File: config.mk
export PLATFORM = ihp-sg13g2
export DESIGN_NAME = med_dispense_ctrl
export DESIGN_NICKNAME = d
export VERILOG_FILES = /design/src/rtl/med_dispense_ctrl.sv
export SDC_FILE = /design/constraint.sdc
export NUM_CORES = 1
export LEC_CHECK = 0
export BUFFER_PORTS_ARGS = -buffer_cell sg13g2_buf_2
export CAP_MARGIN = 20
export CORE_UTILIZATION = 53
export CTS_CLUSTER_SIZE = 5
export DETAILED_ROUTE_END_ITERATION = 16
export GPL_TIMING_DRIVEN = 0
export PLACE_DENSITY = 0.72
export SKIP_CTS_REPAIR_TIMING = 1
export SLEW_MARGIN = 10
export SYNTH_ARGS = -nofsm -noshare
export SYNTH_HDL_FRONTEND = slang
export SYNTH_SLANG_ARGS = --single-unit
File: constraint.sdc
create_clock -name clk -period 3.9 [get_ports clk]
set_input_delay 0.78 -clock clk [delete_from_list [all_inputs] [get_ports clk]]
set_output_delay 0.78 -clock clk [all_outputs]
set_load 0.1 [all_outputs]
File: src/rtl/med_dispense_ctrl.sv
// Medication dispense controller: turns dose-due edges into serialised,
// timed actuator pulses and tracks per-compartment pill stock.
//
// Ports:
//   clk, reset            rising-edge clock, async active-high reset
//   med_0..med_3          dose-due levels from the scheduler
//   refill/_sel/_qty      one-cycle refill strobe, compartment, pill count
//   act[3:0]              actuator drive, one-hot or zero, registered
//   busy                  high while firing or in the post-pulse gap
//   dose_done             one-cycle pulse when a dose completes
//   low/empty/missed[3:0] per-compartment stock and missed-dose status
module med_dispense_ctrl #(
    parameter int PULSE_LEN  = 4,
    parameter int GAP_LEN    = 2,
    parameter int INV_W      = 7,
    parameter int LOW_THRESH = 5,
    parameter int INIT_STOCK = 0
) (
    input  logic             clk,
    input  logic             reset,
    input  logic             med_0,
    input  logic             med_1,
    input  logic             med_2,
    input  logic             med_3,
    input  logic             refill,
    input  logic [1:0]       refill_sel,
    input  logic [INV_W-1:0] refill_qty,
    output logic [3:0]       act,
    output logic             busy,
    output logic             dose_done,
    output logic [3:0]       low,
    output logic [3:0]       empty,
    output logic [3:0]       missed
);

    localparam int CNT_MAX = (PULSE_LEN > GAP_LEN) ? PULSE_LEN : GAP_LEN;
    localparam int CW      = $clog2(CNT_MAX + 1);

    typedef enum logic [1:0] {IDLE, FIRE, GAP} state_t;

    state_t            state, state_nx;
    logic [CW-1:0]     cnt, cnt_nx;
    logic [1:0]        sel, sel_nx, pick_idx;
    logic [3:0]        med, prev, req;
    logic [3:0]        pending, pending_nx, missed_nx;
    logic [3:0]        act_nx, elig, clr, miss_set, rf_clr;
    logic              done_nx, dec, launch;
    logic [INV_W-1:0]  stock    [4];
    logic [INV_W-1:0]  stock_nx [4];

    assign med    = {med_3, med_2, med_1, med_0};
    assign req    = med & ~prev;
    assign busy   = (state != IDLE);
    assign elig   = pending & ~empty;
    assign rf_clr = (refill && refill_qty != '0) ? (4'b0001 << refill_sel)
                                                 : 4'b0000;

    always_comb begin
        for (int i = 0; i < 4; i++) begin
            empty[i] = (stock[i] == '0);
            low[i]   = !empty[i] && (stock[i] <= INV_W'(LOW_THRESH));
        end
    end

    always_comb begin
        pick_idx = 2'd0;
        for (int i = 3; i >= 0; i--) begin
            if (elig[i]) pick_idx = 2'(i);
        end
    end

    // The last gap edge doubles as an idle decision so back-to-back
    // doses are separated by exactly GAP_LEN dead cycles.
    always_comb begin
        state_nx = state;
        cnt_nx   = cnt;
        sel_nx   = sel;
        act_nx   = act;
        done_nx  = 1'b0;
        dec      = 1'b0;
        launch   = 1'b0;
        clr      = 4'b0000;
        miss_set = req & empty;
        case (state)
            IDLE: launch = 1'b1;
            FIRE: begin
                if (cnt == '0) begin
                    act_nx   = 4'b0000;
                    dec      = 1'b1;
                    done_nx  = 1'b1;
                    state_nx = GAP;
                    cnt_nx   = CW'(GAP_LEN - 1);
                end else begin
                    cnt_nx = cnt - CW'(1);
                end
            end
            GAP: begin
                if (cnt == '0) launch = 1'b1;
                else           cnt_nx = cnt - CW'(1);
            end
            default: state_nx = IDLE;
        endcase
        if (launch) begin
            state_nx = IDLE;
            // A queued dose whose stock ran out is dropped as missed.
            clr      = pending & empty;
            miss_set = miss_set | (pending & empty);
            if (elig != 4'b0000) begin
                state_nx = FIRE;
                sel_nx   = pick_idx;
                act_nx   = 4'b0001 << pick_idx;
                cnt_nx   = CW'(PULSE_LEN - 1);
                clr      = clr | (4'b0001 << pick_idx);
            end
        end
        // Clear wins so a request on the bit being launched merges.
        pending_nx = (pending | (req & ~empty)) & ~clr;
        missed_nx  = (missed | miss_set) & ~rf_clr;
    end

    // Saturate the refill first, then take the dispensed pill.
    always_comb begin
        logic [INV_W:0] sum;
        for (int i = 0; i < 4; i++) begin
            sum         = {1'b0, stock[i]} + {1'b0, refill_qty};
            stock_nx[i] = stock[i];
            if (refill && refill_sel == 2'(i)) begin
                stock_nx[i] = sum[INV_W] ? '1 : sum[INV_W-1:0];
            end
            if (dec && sel == 2'(i)) begin
                stock_nx[i] = stock_nx[i] - INV_W'(1);
            end
        end
    end

    always_ff @(posedge clk or posedge reset) begin
        if (reset) begin
            state     <= IDLE;
            cnt       <= '0;
            sel       <= 2'd0;
            act       <= 4'b0000;
            dose_done <= 1'b0;
            pending   <= 4'b0000;
            missed    <= 4'b0000;
            prev      <= 4'b0000;
            for (int i = 0; i < 4; i++) stock[i] <= INV_W'(INIT_STOCK);
        end else begin
            state     <= state_nx;
            cnt       <= cnt_nx;
            sel       <= sel_nx;
            act       <= act_nx;
            dose_done <= done_nx;
            pending   <= pending_nx;
            missed    <= missed_nx;
            prev      <= med;
            for (int i = 0; i < 4; i++) stock[i] <= stock_nx[i];
        end
    end

endmodule

# --- Yosys cells after proc, flatten, opt, wreduce, memory -nomap -nowiden ---
# Index checks and enable logic that the tools add are counted.
totals:
  word_cells: 119
  input_bits: 16
  register_bits: 52
  output_inout_bits: 18
op_classes:
  shift: 2
  order_cmp: 4
  n_eq_ne: 10
  reduce_logical: 31
  bitwise_logic: 15
  n_addsub: 9
  mux: 36
op_table:
  columns: ["cell", "n"]
  rows:
  - ["7-bit two-way mux", 12]
  - ["7-bit by 7-bit adder with 8-bit output", 4]
  - ["4-bit two-way mux", 8]
  - ["4-bit AND", 7]
  - ["7-bit by 3-bit <= comparator with 1-bit output (second input constant)", 4]
  - ["7-bit zero test", 4]
  - ["7-bit by 1-bit subtractor with 7-bit output (second input constant)", 4]
  - ["4-bit NOT", 4]
  - ["4-bit OR", 4]
  - ["1-bit logical AND", 13]
  - ["2-bit two-way mux", 6]
  - ["3-bit two-way mux", 4]
  - ["2-bit equality test (second input constant)", 5]
  - ["1-bit by 2-bit << shifter with 4-bit output (first input constant)", 2]
  - ["7-bit nonzero test", 1]
  - ["2-bit by 1-bit equality test with 1-bit output (second input constant)", 3]
  - ["2-bit zero test", 3]
  - ["3-bit one-hot mux with 2 select lines", 1]
  - ["1-bit zero test", 4]
  - ["2-bit one-hot mux with 2 select lines", 1]
  - ["2-bit AND reduction", 2]
  - ["4-bit nonzero test", 1]
  - ["3-bit zero test", 1]
  - ["1-bit two-way mux", 3]
  - ["other kinds (6)", 6]

# --- Depth between registers and ports, before layout ---
# Gate-level depths: netlist (run 1).
logic_depth:
  depth_word: 13
  mapped_depth: 12
  mapped_depth_nobuf: 9

# --- Worst setup path before layout (run 1) ---
# No wires, ideal clock.
synth_path:
  path_kind: "input to register"
  from: "input port refill_qty[1]"
  to: "register stock[26] (netlist name)"
  path_buffers: 2
  setup_time_ns: 0.119
  arrival_ns: 2.248
  required_ns: 3.781
  path_slack_ns: 1.533
  stages: 11
  cell_sequence: "buf_16 -> a21o_1 -> a221oi_1 -> o21ai_1 -> nand3b_1 -> buf_8 -> nand4_1 -> a221oi_1 -> nand4_1 -> and3_1 -> or2_1"
synth_lines:
  columns: ["item", "line_no", "rtl"]
  rows:
  - ["start, declared", "27", "input logic [INV_W-1:0] refill_qty,"]
  - ["end, declared", "48", "logic [INV_W-1:0] stock [4];"]

==> results.txt, run 1 <==
The share of Yosys cell area claimed by the top area cell type is 29.9%. The tightest min-delay check is of the reg2reg type. Input and output buffers added on the ports amount to 26. The worst-case IR drop observed on VDD is 5.30 mV.

The type of the worst setup path is in2reg. Dividing the detail-routed via count by the number of cells gives 6.75. Detailed routing inserted a total of 5092 vias. Routability-driven placement finished with a final weighted congestion of 0.476. Summed over all layers, the routed wires come to 18800 um.

The die covers 26200 um2. Total DRC errors in the routed layout: 0. Walking the worst path, the cells encountered are buf_16 > buf_1 > buf_2 > buf_1 > and3_1 > o21ai_1 > xnor2_1 > mux2_1 > nor4_1 > nand2_1 > nor3_1 > nand2_1 > xnor2_1.

The tools report the number of endpoints failing setup at the final stage as 0. The clock arrives with 16.4 ps of skew. For the sequential fraction of the synthesis area, the log shows 29.9%. The tools report the kind of start point of the critical path as an input pin. The initial DRC count was 453; the placed instance area was 9090 um2.

The final non-filler cell area is 9240 um2, and the buffers plus inverters on the worst setup path is 4. The worst register-to-register path has a setup slack of 1710 ps. Summing every instance area after synthesis gives 8530 um2.

The number of core rows came out at 33. Setup repair after global routing left no endpoint under its margin. The cell with the most instances after synthesis was o21ai_1. The number of global-route vias before repair is 4742, and the post-route worst hold slack is 291 ps.

Prevailing post-synth register cell: dfrbpq_1. For the finished layout, the period the worst path requires is 2760 ps. Global routing consumed, over all layers together, 9.73% of the routing resources.

For the number of max-fanout violations in the final report, the log shows 0. The floorplan die width is 162 um, and the cell count after synthesis is 671. Sorting the synthesized cells by area gives the leading types as dfrbpq_1 30%, o21ai_1 7.3%, nand2_1 5.5%.

Total power for the finished layout comes to 2.20 mW. Post-synthesis area per instance: 12.7 um2. The commonest cells after synthesis are 69 x o21ai_1, 65 x nand2_1, 56 x nor2_1. The number of inserted diodes is 0. For this run the aggregate overflow at the end of global routing stands at 0. The flow ran to the end, and the final reports show no timing, DRC or antenna violations.

The first-pass GRT wire length was 30100 um; the half-perimeter wire length after placement was 15100 um. Broken down by cell family, the worst path's largest delay share belongs to simple AND/OR/NAND/NOR gates. The tools report the root buffer selected by CTS as buf_4. Summed over all cells, the static leakage comes to 441 nW.

The final layout contains 768 nets. For the pin with the worst max-slew slack, the measured transition is 420 ps. The area added between synthesis and finish came out at 8.29%. Setup slack on the critical path of the routed design comes to 1140 ps. The cell type with the largest total area after synthesis was dfrbpq_1. The detail route stage leaves a number of antenna-violating nets equal to 0.

The number of primary I/O pins is 34, and the initial antenna violation count is 0. Counting the buffers created by CTS gives 9. In this run, placement finished with an instance count of 741.

The maximum cell stage delay along the critical path is 270 ps, and the power density over the cells is 238 nW/um2. In the final layout, the share of cells above drive strength 1 is 7.16%. The number of max-slew violations in the final report was 0.

The pre-antenna-repair detailed-routing pass consisted of 5 iterations. For the number of cells in the finished layout apart from fillers, the log shows 754. The tools report the sum of negative setup slack as 0 ps.

The maximum number of pins on one net before global-route repair is 9, and the total number of H-tree levels is 3. The logs give 0 for the number of hold-slack violations in the final timing report and 52 for the number of sinks on the clock net. The critical-path maximum fanout was 8. The clock latency on the worst-skew pair was 250 ps; the number of well-tap cells placed was 0. The wire length per cell after detailed routing was 24.9 um; the die height was 162 um. The tools report the number of violations of the max-capacitance limit as 0. The post-synthesis cell type count was 33; the initial cell density of the core was 54.2%. The data required time of the worst path is 4040 ps, and the headroom to the max-slew limit is 83.2%. For the maximum clock rate, the log shows 362 MHz. For the worst setup path, the data arrival time is 2900 ps.

The clock passes through at most 2 buffers. The region available for standard cell placement spans 15700 um2. The run gives 687 as the net count after synthesis. TritonCTS built the clock tree.

The clock-pin slew on the worst setup and hold paths works out to 70 ps. For this design, the slowest cell found on the critical path is nor4_1. The synthesized design contains 52 register bits. The number of warnings printed during yosys synthesis was 1. OpenSTA, run right after detailed placement, puts the worst setup slack at 877 ps. The utilization of the core after routing is 58.7%, and the post-route fraction of the period consumed by the critical path is 70.9%. STA classifies the critical path endpoint as a flop.
[power by group]
part	total (mW)	switching [mW]	internal (mW)
registers	0.974	0.0667	0.907
clock network	0.215	0.126	0.0885
logic	1.01	0.616	0.396
total	2.20	0.808	1.39
[area by class of cell]
| class | instances | area [um2] |
|---|---|---|
| Buffer | 60 | 566 |
| Clock buffer | 9 | 131 |
| Clock inverter | 4 | 21.8 |
| Fill cell | 912 | 6510 |
| Inverter | 25 | 136 |
| Multi-Input combinational cell | 534 | 5280 |
| Sequential cell | 52 | 2550 |
| Timing Repair Buffer | 70 | 555 |
[worst min-delay path, delay by kind of cell (launching register included)]
family / cells / cell delay, ps
DFF: 1 / 190
and+or+nand+nor: 1 / 40
AOI/OAI and AO/OA: 1 / 40
[layout by cell type (no fill, tap or decap), drive strengths merged]
master  instances
a21o           17
a21oi          47
a221oi         15
a22oi          11
and2           25
and3            9
and4            5
buf           139
dfrbpq         52
inv            29
mux2            6
nand2          67
nand2b         22
nand3          33
nand3b          8
nand4          23
nor2           56
nor2b          16
nor3           24
nor4           16
o21ai          69
or2            15
or3             7
or4             1
xnor2          26
xor2           16
[final timing paths]
| check | endpoint | cells past startpoint | from |
|---|---|---|---|
| setup reg to reg | stock[26]$_DFF_PP0_ | 12 | stock[21]$_DFF_PP0_ |
| setup / recovery | stock[6]$_DFF_PP0_ | 13 | refill_qty[1] |
| hold / removal | act[0]$_DFF_PP0_ | 2 | act[0]$_DFF_PP0_ |
| hold reg to reg | act[0]$_DFF_PP0_ | 2 | act[0]$_DFF_PP0_ |
| max in group asynchronous | stock[13]$_DFF_PP0_ | 4 | reset |
| min in group asynchronous | state[0]$_DFFE_PP0P_ | 3 | reset |
[layer usage]
layer	GRT usage (%)	wire [um]	up-vias
Metal1	-	-	2542
Metal2	24.7	9200	2329
Metal3	14.6	8130	218
Metal4	0.934	1430	3
Metal5	0	27	-
[flip-flops by register name, summed over array words and instances (netlist names)]
name       cells
stock         28
act            4
missed         4
pending        4
prev           4
cnt            3
sel            2
state          2
dose_done      1
[kinds of logic after synthesis]
| group | Yosys count | synth area share (%) |
|---|---|---|
| AOI/OAI and AO/OA | 159 | 18.9 |
| buffers and inverters | 85 | 8.23 |
| and+or+nand+nor | 327 | 34.6 |
| xor gates and xnor gates | 42 | 7.15 |
| DFF | 52 | 29.9 |
| muxes | 6 | 1.28 |
Note: power is estimated with default switching activity, not from simulation.
==> inputs of run 2 (changes only) <==
==> constraint.sdc (replaced) <==
create_clock -name clk -period 2.6 [get_ports clk]
set_input_delay 0.52 -clock clk [delete_from_list [all_inputs] [get_ports clk]]
set_output_delay 0.52 -clock clk [all_outputs]
set_load 0.1 [all_outputs]
==> run 2 against run 1 <==
Non-clock buffer count is the same. Worst hold slack stayed put. Core utilization about the same.
==> results.txt, run 2 (same netlist as run 1, synthesis figures left out) <==
The root buffer selected by CTS was buf_4 (unchanged). The slew at the pin closest to its max-slew limit was 420 ps (unchanged); the internal power component was 2.09 mW (was 1.39 mW). The number of flip-flops under the largest register name was 28 (unchanged).

The tools report the data required time of the worst path as 2740 ps (was 4040 ps). The initial DRC count is 444 (was 453). The buffers plus inverters on the worst setup path was 4 (unchanged).

For the Metal2 routed wirelength after detailed routing, the log shows 9200 um (about the same). The clock-pin slew on the worst setup and hold paths was 70 ps (about the same); the Metal4 routed wirelength was 1420 um (was 1430 um). The largest register by flop count was stock (unchanged).

The run gives 15100 um (unchanged) as the half-perimeter wire length after placement. Floorplan die width: 162 um (unchanged). Most frequent cells in the layout: 89 x buf_1, 69 x o21ai_1, 64 x nand2_1 (was 89 x buf_1, 69 x o21ai_1, 65 x nand2_1). TritonCTS built the clock tree.

The first-pass detailed-route iteration total was 5 (unchanged); the total grt overflow was 0 (unchanged). The number of max-slew violations in the final report was 0 (unchanged). The routed design could run at a clock period as short as 2430 ps. Type of the worst setup path: in2reg (unchanged). The number of hold-slack violations in the final timing report is 0 (unchanged).

The die footprint is 26200 um2 (unchanged), and the largest clock skew in the final design is 16.4 ps (about the same). The run gives 9090 um2 (unchanged) as the placed instance area. The tools report the number of violations of the max-capacitance limit as 0 (unchanged). The total of buffers placed on input and output ports was 26 (unchanged); the number of nets in the final layout was 768 (unchanged). The total number of H-tree levels was 3 (unchanged); the relative contribution of combinational cells to total power was 46.0% (about the same).

For the wire length after detailed routing, the log shows 18800 um (about the same). The run gives 0.476 (unchanged) as the final weighted congestion in routability-driven placement. The leading cell type in the layout, fill and taps excluded is buf_1 (unchanged).

The path type of the worst min-delay path was reg2reg (unchanged). The part of the power in the clock network is 9.8% (about the same), and the data arrival at the endpoint of the critical path is 2570 ps (was 2900 ps). The run gives 33 (unchanged) as the number of core rows.

The static leakage was 441 nW (about the same); the critical-path maximum fanout was 8 (unchanged). For the power share of the sequential group, the log shows 44.2% (was 44.3%). Post-route antenna net violation count: 0 (unchanged).

The run gives 15700 um2 (unchanged) as the floorplan core area. The area added between synthesis and finish is 8.34% (was 8.29%), and the clock latency on the worst-skew pair is 250 ps (about the same). The logs give 52 (unchanged) for the number of sinks on the clock net and 83.2% (unchanged) for the headroom to the max-slew limit.

The maximum cell stage delay along the critical path was 290 ps (was 270 ps); the power dissipated by switching net loads was 1.21 mW (was 0.808 mW). The number of max-fanout violations in the final report was 0 (unchanged); the post-route fraction of the period consumed by the critical path was 93.5%. The tools report the sum of negative setup slack as 0 ps (unchanged). The run gives 0 (unchanged) as the initial antenna violation count. Number of primary I/O pins: 34 (unchanged). The total DRC errors in the routed layout came out at 0 (unchanged). The tools report the pre-CTS worst setup slack as -163 ps (was 877 ps). For the final non-filler cell area, the log shows 9240 um2 (about the same). The switching share of power was 36.8% (about the same). The power density over the cells came out at 357 nW/um2 (was 238 nW/um2). The post-route worst hold slack was 291 ps (unchanged). The tools report the total placed cells including tap cells as 741 (unchanged).

The total length of routed Metal3 wires is 8170 um (was 8130 um). Setup repair after global routing left no endpoint under its margin. For the number of inserted diodes, the log shows 0 (unchanged). The logs give 7.95 mV (was 5.30 mV) for the peak ir drop on the vdd network and 4742 (unchanged) for the number of global-route vias before repair. The die height was 162 um (unchanged). The tools report the maximum number of pins on one net before global-route repair as 9 (unchanged).

The kind of start point of the critical path was an input pin (unchanged). The global-route usage over all layers is 9.73% (unchanged), and the initial cell density of the core is 54.2% (unchanged). Ordered cell list for the critical path: buf_16 > buf_1 > buf_2 > buf_1 > and3_1 > o21ai_1 > xnor2_1 > mux2_1 > nor4_1 > nand2_2 > nor3_1 > nand2_1 > xnor2_1 (was buf_16 > buf_1 > buf_2 > buf_1 > and3_1 > o21ai_1 > xnor2_1 > mux2_1 > nor4_1 > nand2_1 > nor3_1 > nand2_1 > xnor2_1).

The flow ran to the end, and the final reports show no timing, DRC or antenna violations. The number of cells in the finished layout apart from fillers is 754 (unchanged), and the fraction of layout instances using a drive strength above 1 is 7.29% (was 7.16%). The family with the most delay on the worst path is simple AND/OR/NAND/NOR gates (unchanged). The maximum clock rate came out at 411 MHz. The endpoint class of the critical path is a flop (unchanged).

The number of well-tap cells placed is 0 (unchanged), and the wire length per cell after detailed routing is 24.9 um (about the same). The logs give 168 ps (was 1140 ps) for the slack of the critical path and 0 (unchanged) for the number of endpoints failing setup at the final stage. The maximum buffer depth of the clock tree was 2 (unchanged). The number of clock buffers inserted by TritonCTS is 9 (unchanged), and the per-cell via count in the routed design is 6.74 (was 6.75). The total number of vias is 5080 (was 5092). The highest-delay cell along the critical path was nor4_1 (unchanged). The first-pass GRT wire length is 30100 um (unchanged).
[run 2: worst paths after layout]
| kind | cells past startpoint | slack [ps] | start | endpoint |
|---|---|---|---|---|
| max in group asynchronous | 4 | 1520 | reset | stock[13]$_DFF_PP0_ |
| min in group asynchronous | 3 | 710 | reset | state[0]$_DFFE_PP0P_ |
| max reg2reg | 12 | 410 | stock[21]$_DFF_PP0_ | stock[26]$_DFF_PP0_ |
| max | 13 | 170 | refill_qty[1] | stock[6]$_DFF_PP0_ |
| min | 2 | 290 | act[0]$_DFF_PP0_ | act[0]$_DFF_PP0_ |
| min reg2reg | 2 | 290 | act[0]$_DFF_PP0_ | act[0]$_DFF_PP0_ |
[run 2: power groups by stage]
stage                     logic (mW)  registers, mW  clock network [mW]
final                           1.52           1.46               0.322
after detailed placement        1.50           1.48                   0
after global placement          1.40           1.47                   0
after CTS                       1.50           1.46               0.334
after global routing            1.67           1.48               0.364
after floorplan                 1.10           1.54                   0
[run 2: per-stage QoR]
step	utilization [%]	power, mW
4_1_cts	58.7	3.30
5_1_grt	58.7	3.51
6_report	58.7	3.30
3_5_place_dp	57.7	2.97
3_3_place_gp	55.7	2.87
2_1_floorplan	-	2.63
[run 2: tightest hold or removal path, cell delays in order (launching register included)]
cell      delay (ps)
dfrbpq_1         190
nand2_1           40
o21ai_1           40
[run 2: per-layer routing]
metal,vias to the layer above,track usage [%],share of wire (%)
Metal1,2541,-,-
Metal2,2318,24.7,49
Metal3,221,14.6,43
Metal4,0,0.934,7.5
Metal5,-,0,0
[run 2: cell type report]
| type | count | area [um2] |
|---|---|---|
| inverters | 25 | 136 |
| fillers | 911 | 6500 |
| clock inverters | 4 | 21.8 |
| plain buffers | 60 | 566 |
| repair buffers | 70 | 555 |
| multi-input cells | 534 | 5290 |
| clock buffers | 9 | 131 |
| flip-flops and latches | 52 | 2550 |
==> inputs of run 3 (changes only) <==
--- a/config.mk
+++ b/config.mk
@@ -7,6 +7,7 @@
 export LEC_CHECK = 0
 export BUFFER_PORTS_ARGS = -buffer_cell sg13g2_buf_2
 export CAP_MARGIN = 20
+export CORE_MARGIN = 20
 export CORE_UTILIZATION = 53
 export CTS_CLUSTER_SIZE = 5
 export DETAILED_ROUTE_END_ITERATION = 16
==> run 3 against run 2 <==
Cell count grew 0.13%. Via count increased by 1.1%. Worst hold slack better by 4.0 ps. Sequential power is essentially flat. First-iteration DRC count fell by 27%. Power increased by 0.76%. Clock power grew 2%. Flip-flop and latch count did not move. Die area increased by 6.3%. Clock skew decreased by 7.2 ps. Maximum frequency about the same. Critical endpoint unchanged.
==> results.txt, run 3 (same netlist as run 1, synthesis figures left out) <==
The global-route usage over all layers was 9.22% (was 9.73%); the Metal2 routed wirelength after detailed routing was 9780 um (was 9200 um). The wire length after detailed routing is 19200 um (was 18800 um). Setup repair after global routing left no endpoint under its margin.

Most frequent cells in the layout: 90 x buf_1, 69 x o21ai_1, 65 x nand2_1 (was 89 x buf_1, 69 x o21ai_1, 64 x nand2_1). TritonCTS built the clock tree. Wire length per cell after detailed routing: 25.5 um (was 24.9 um).

The half-perimeter wire length after placement is 15500 um (was 15100 um). The run gives 8100 um (was 8170 um) as the total length of routed Metal3 wires. The maximum clock rate is 411 MHz (about the same). The total of buffers placed on input and output ports was 26 (unchanged). For the initial DRC count, the log shows 325 (was 444). The maximum cell stage delay along the critical path was 240 ps (was 290 ps). The logs give 0 (unchanged) for the number of hold-slack violations in the final timing report and 169 ps (was 168 ps) for the slack of the critical path. The path type of the worst min-delay path was reg2reg (unchanged). The clock latency on the worst-skew pair is 240 ps (was 250 ps).

The maximum number of pins on one net before global-route repair was 9 (unchanged); the total grt overflow was 0 (unchanged). The first-pass detailed-route iteration total is 4 (was 5), and the flop-to-flop setup slack is 410 ps (about the same). The logs give 0 (unchanged) for the number of inserted diodes and 27800 um2 (was 26200 um2) for the die footprint.

The endpoint of the worst register-to-register path was stock[26]$_DFF_PP0_ (unchanged). The type of the worst setup path was in2reg (unchanged). The per-cell via count in the routed design is 6.80 (was 6.74), and the floorplan core area is 15300 um2 (was 15700 um2). The fraction of layout instances using a drive strength above 1 is 7.15% (was 7.29%), and the floorplan die width is 167 um (was 162 um). The family with the most delay on the worst path was simple AND/OR/NAND/NOR gates (unchanged). The buffers plus inverters on the worst setup path came out at 4 (unchanged). The area added between synthesis and finish works out to 8.38% (was 8.34%). The root buffer selected by CTS is buf_4 (unchanged). Data arrival at the endpoint of the critical path: 2550 ps (was 2570 ps). The headroom to the max-slew limit came out at 85.7% (was 83.2%).

Endpoint class of the critical path: a flop (unchanged). The number of global-route vias before repair was 4922 (was 4742); the power density over the cells was 360 nW/um2 (was 357 nW/um2). The depth of the worst register-to-register path works out to 12 (unchanged). The tools report the total number of H-tree levels as 3 (unchanged). Die height: 167 um (was 162 um). The logs give 9 (unchanged) for the number of clock buffers inserted by TritonCTS and 0 (unchanged) for the number of endpoints failing setup at the final stage.

The number of max-slew violations in the final report came out at 0 (unchanged). The tools report the post-route antenna net violation count as 0 (unchanged). The run gives 769 (was 768) as the number of nets in the final layout.

The initial cell density of the core came out at 55.9% (was 54.2%). The destination of the worst hold path is act[0]$_DFF_PP0_ (unchanged). The number of fill cells came out at 884 (was 911). The initial antenna violation count was 0 (unchanged). The run finished with clean final reports.

The post-route fraction of the period consumed by the critical path works out to 93.5% (about the same). The slew at the pin closest to its max-slew limit is 358 ps (was 420 ps). The peak ir drop on the vdd network is 7.12 mV (was 7.95 mV). The highest-delay cell along the critical path was nor4_1 (unchanged). The tools report the number of primary I/O pins as 34 (unchanged).

The tools report the final weighted congestion in routability-driven placement as 0.497 (was 0.476). The leading cell type in the layout, fill and taps excluded is buf_1 (unchanged). The tools report the largest clock skew in the final design as 9.22 ps (was 16.4 ps). The cell depth of the worst hold path works out to 2 (unchanged). Clock-pin slew on the worst setup and hold paths: 50 ps (was 70 ps). The number of well-tap cells placed was 0 (unchanged).

The first-pass GRT wire length is 30600 um (was 30100 um), and the maximum buffer depth of the clock tree is 2 (unchanged). The critical-path maximum fanout was 8 (unchanged); the total DRC errors in the routed layout was 0 (unchanged). The pre-CTS worst setup slack came out at -78.5 ps (was -163 ps). The number of flip-flops under the largest register name was 28 (unchanged).

The utilization of the core after routing came out at 60.6% (was 58.7%). For the number of max-fanout violations in the final report, the log shows 0 (unchanged). The number of sinks on the clock net came out at 52 (unchanged).

Ordered cell list for the critical path: buf_16 > buf_1 > buf_2 > buf_1 > and3_1 > o21ai_1 > xnor2_1 > mux2_1 > nor4_1 > nand2_1 > nor3_1 > nand2_1 > xnor2_1 (was buf_16 > buf_1 > buf_2 > buf_1 > and3_1 > o21ai_1 > xnor2_1 > mux2_1 > nor4_1 > nand2_2 > nor3_1 > nand2_1 > xnor2_1). The time the final worst path needs with I/O delays and setup works out to 2430 ps (about the same). The number of core rows was 32 (was 33). The largest register by flop count is stock (unchanged). The tools report the beginning of the worst register-to-register path as stock[21]$_DFF_PP0_ (unchanged). For the number of violations of the max-capacitance limit, the log shows 0 (unchanged). The tools report the kind of start point of the critical path as an input pin (unchanged).

The tools report the total number of vias as 5137 (was 5080). Static leakage: 410 nW (was 441 nW). The logs give 1340 um (was 1420 um) for the Metal4 routed wirelength and 2720 ps (was 2740 ps) for the data required time of the worst path. Startpoint of the most critical hold path: act[0]$_DFF_PP0_ (unchanged).
-- run 3: changes by cell type in the layout (fill, tap and decap cells not counted), sizes merged --
| cell | delta |
|---|---|
| buf | +1 |
-- run 3: layout make-up --
cell class | count | area [um2] | share of cell area, %
repair buffers | 71 | 562 | 6.08
clock inverters | 4 | 21.8 | 0.235
multi-input cells | 534 | 5280 | 57.1
plain buffers | 60 | 566 | 6.12
clock buffers | 9 | 131 | 1.41
inverters | 25 | 136 | 1.47
flip-flops and latches | 52 | 2550 | 27.6
-- run 3: power breakdown --
group	internal [mW]	switching, mW	total (mW)
registers	1.36	0.102	1.46
clock network	0.133	0.193	0.327
logic	0.594	0.943	1.54
total	2.09	1.24	3.33
-- run 3: metal layers --
| layer | up-vias | GRT usage (%) | part of all wire [%] |
|---|---|---|---|
| Metal1 | 2540 | - | - |
| Metal2 | 2362 | 23.8 | 51 |
| Metal3 | 233 | 13.8 | 42 |
| Metal4 | 2 | 0.613 | 7.0 |
| Metal5 | - | 0 | 0.047 |
-- run 3: worst max-delay path by stage --
stage | from | to | cells past startpoint
global route | refill_qty[1] | stock[6]$_DFF_PP0_ | 13
CTS | refill_qty[1] | stock[6]$_DFF_PP0_ | 13
finish | refill_qty[1] | stock[6]$_DFF_PP0_ | 13
floorplan | refill_qty[1] | stock[26]$_DFF_PP0_ | 11
global placement | refill_qty[0] | stock[26]$_DFF_PP0_ | 12
detailed placement | refill_qty[1] | stock[6]$_DFF_PP0_ | 13
-- run 3: per-stage QoR --
step	hold slack [ps]	std cells	instance area [um2]	total power, mW	TNS, ps
after floorplan	271	671	8530	2.63	0
after global placement	271	697	8770	2.88	0
after detailed placement	282	742	9090	2.98	-98.2
after CTS	299	755	9250	3.31	0
after global routing	310	755	9250	3.52	0
final	296	755	9250	3.33	0
-- run 3: worst register-to-register path: stages (launching register included) --
cell,delay [ps]
dfrbpq_1,210
buf_16,80
buf_1,140
a21o_1,150
a221oi_1,250
o21ai_1,160
nand3b_1,90
buf_8,90
nand4_1,140
a221oi_1,310
nand4_1,230
and3_1,140
or2_1,100
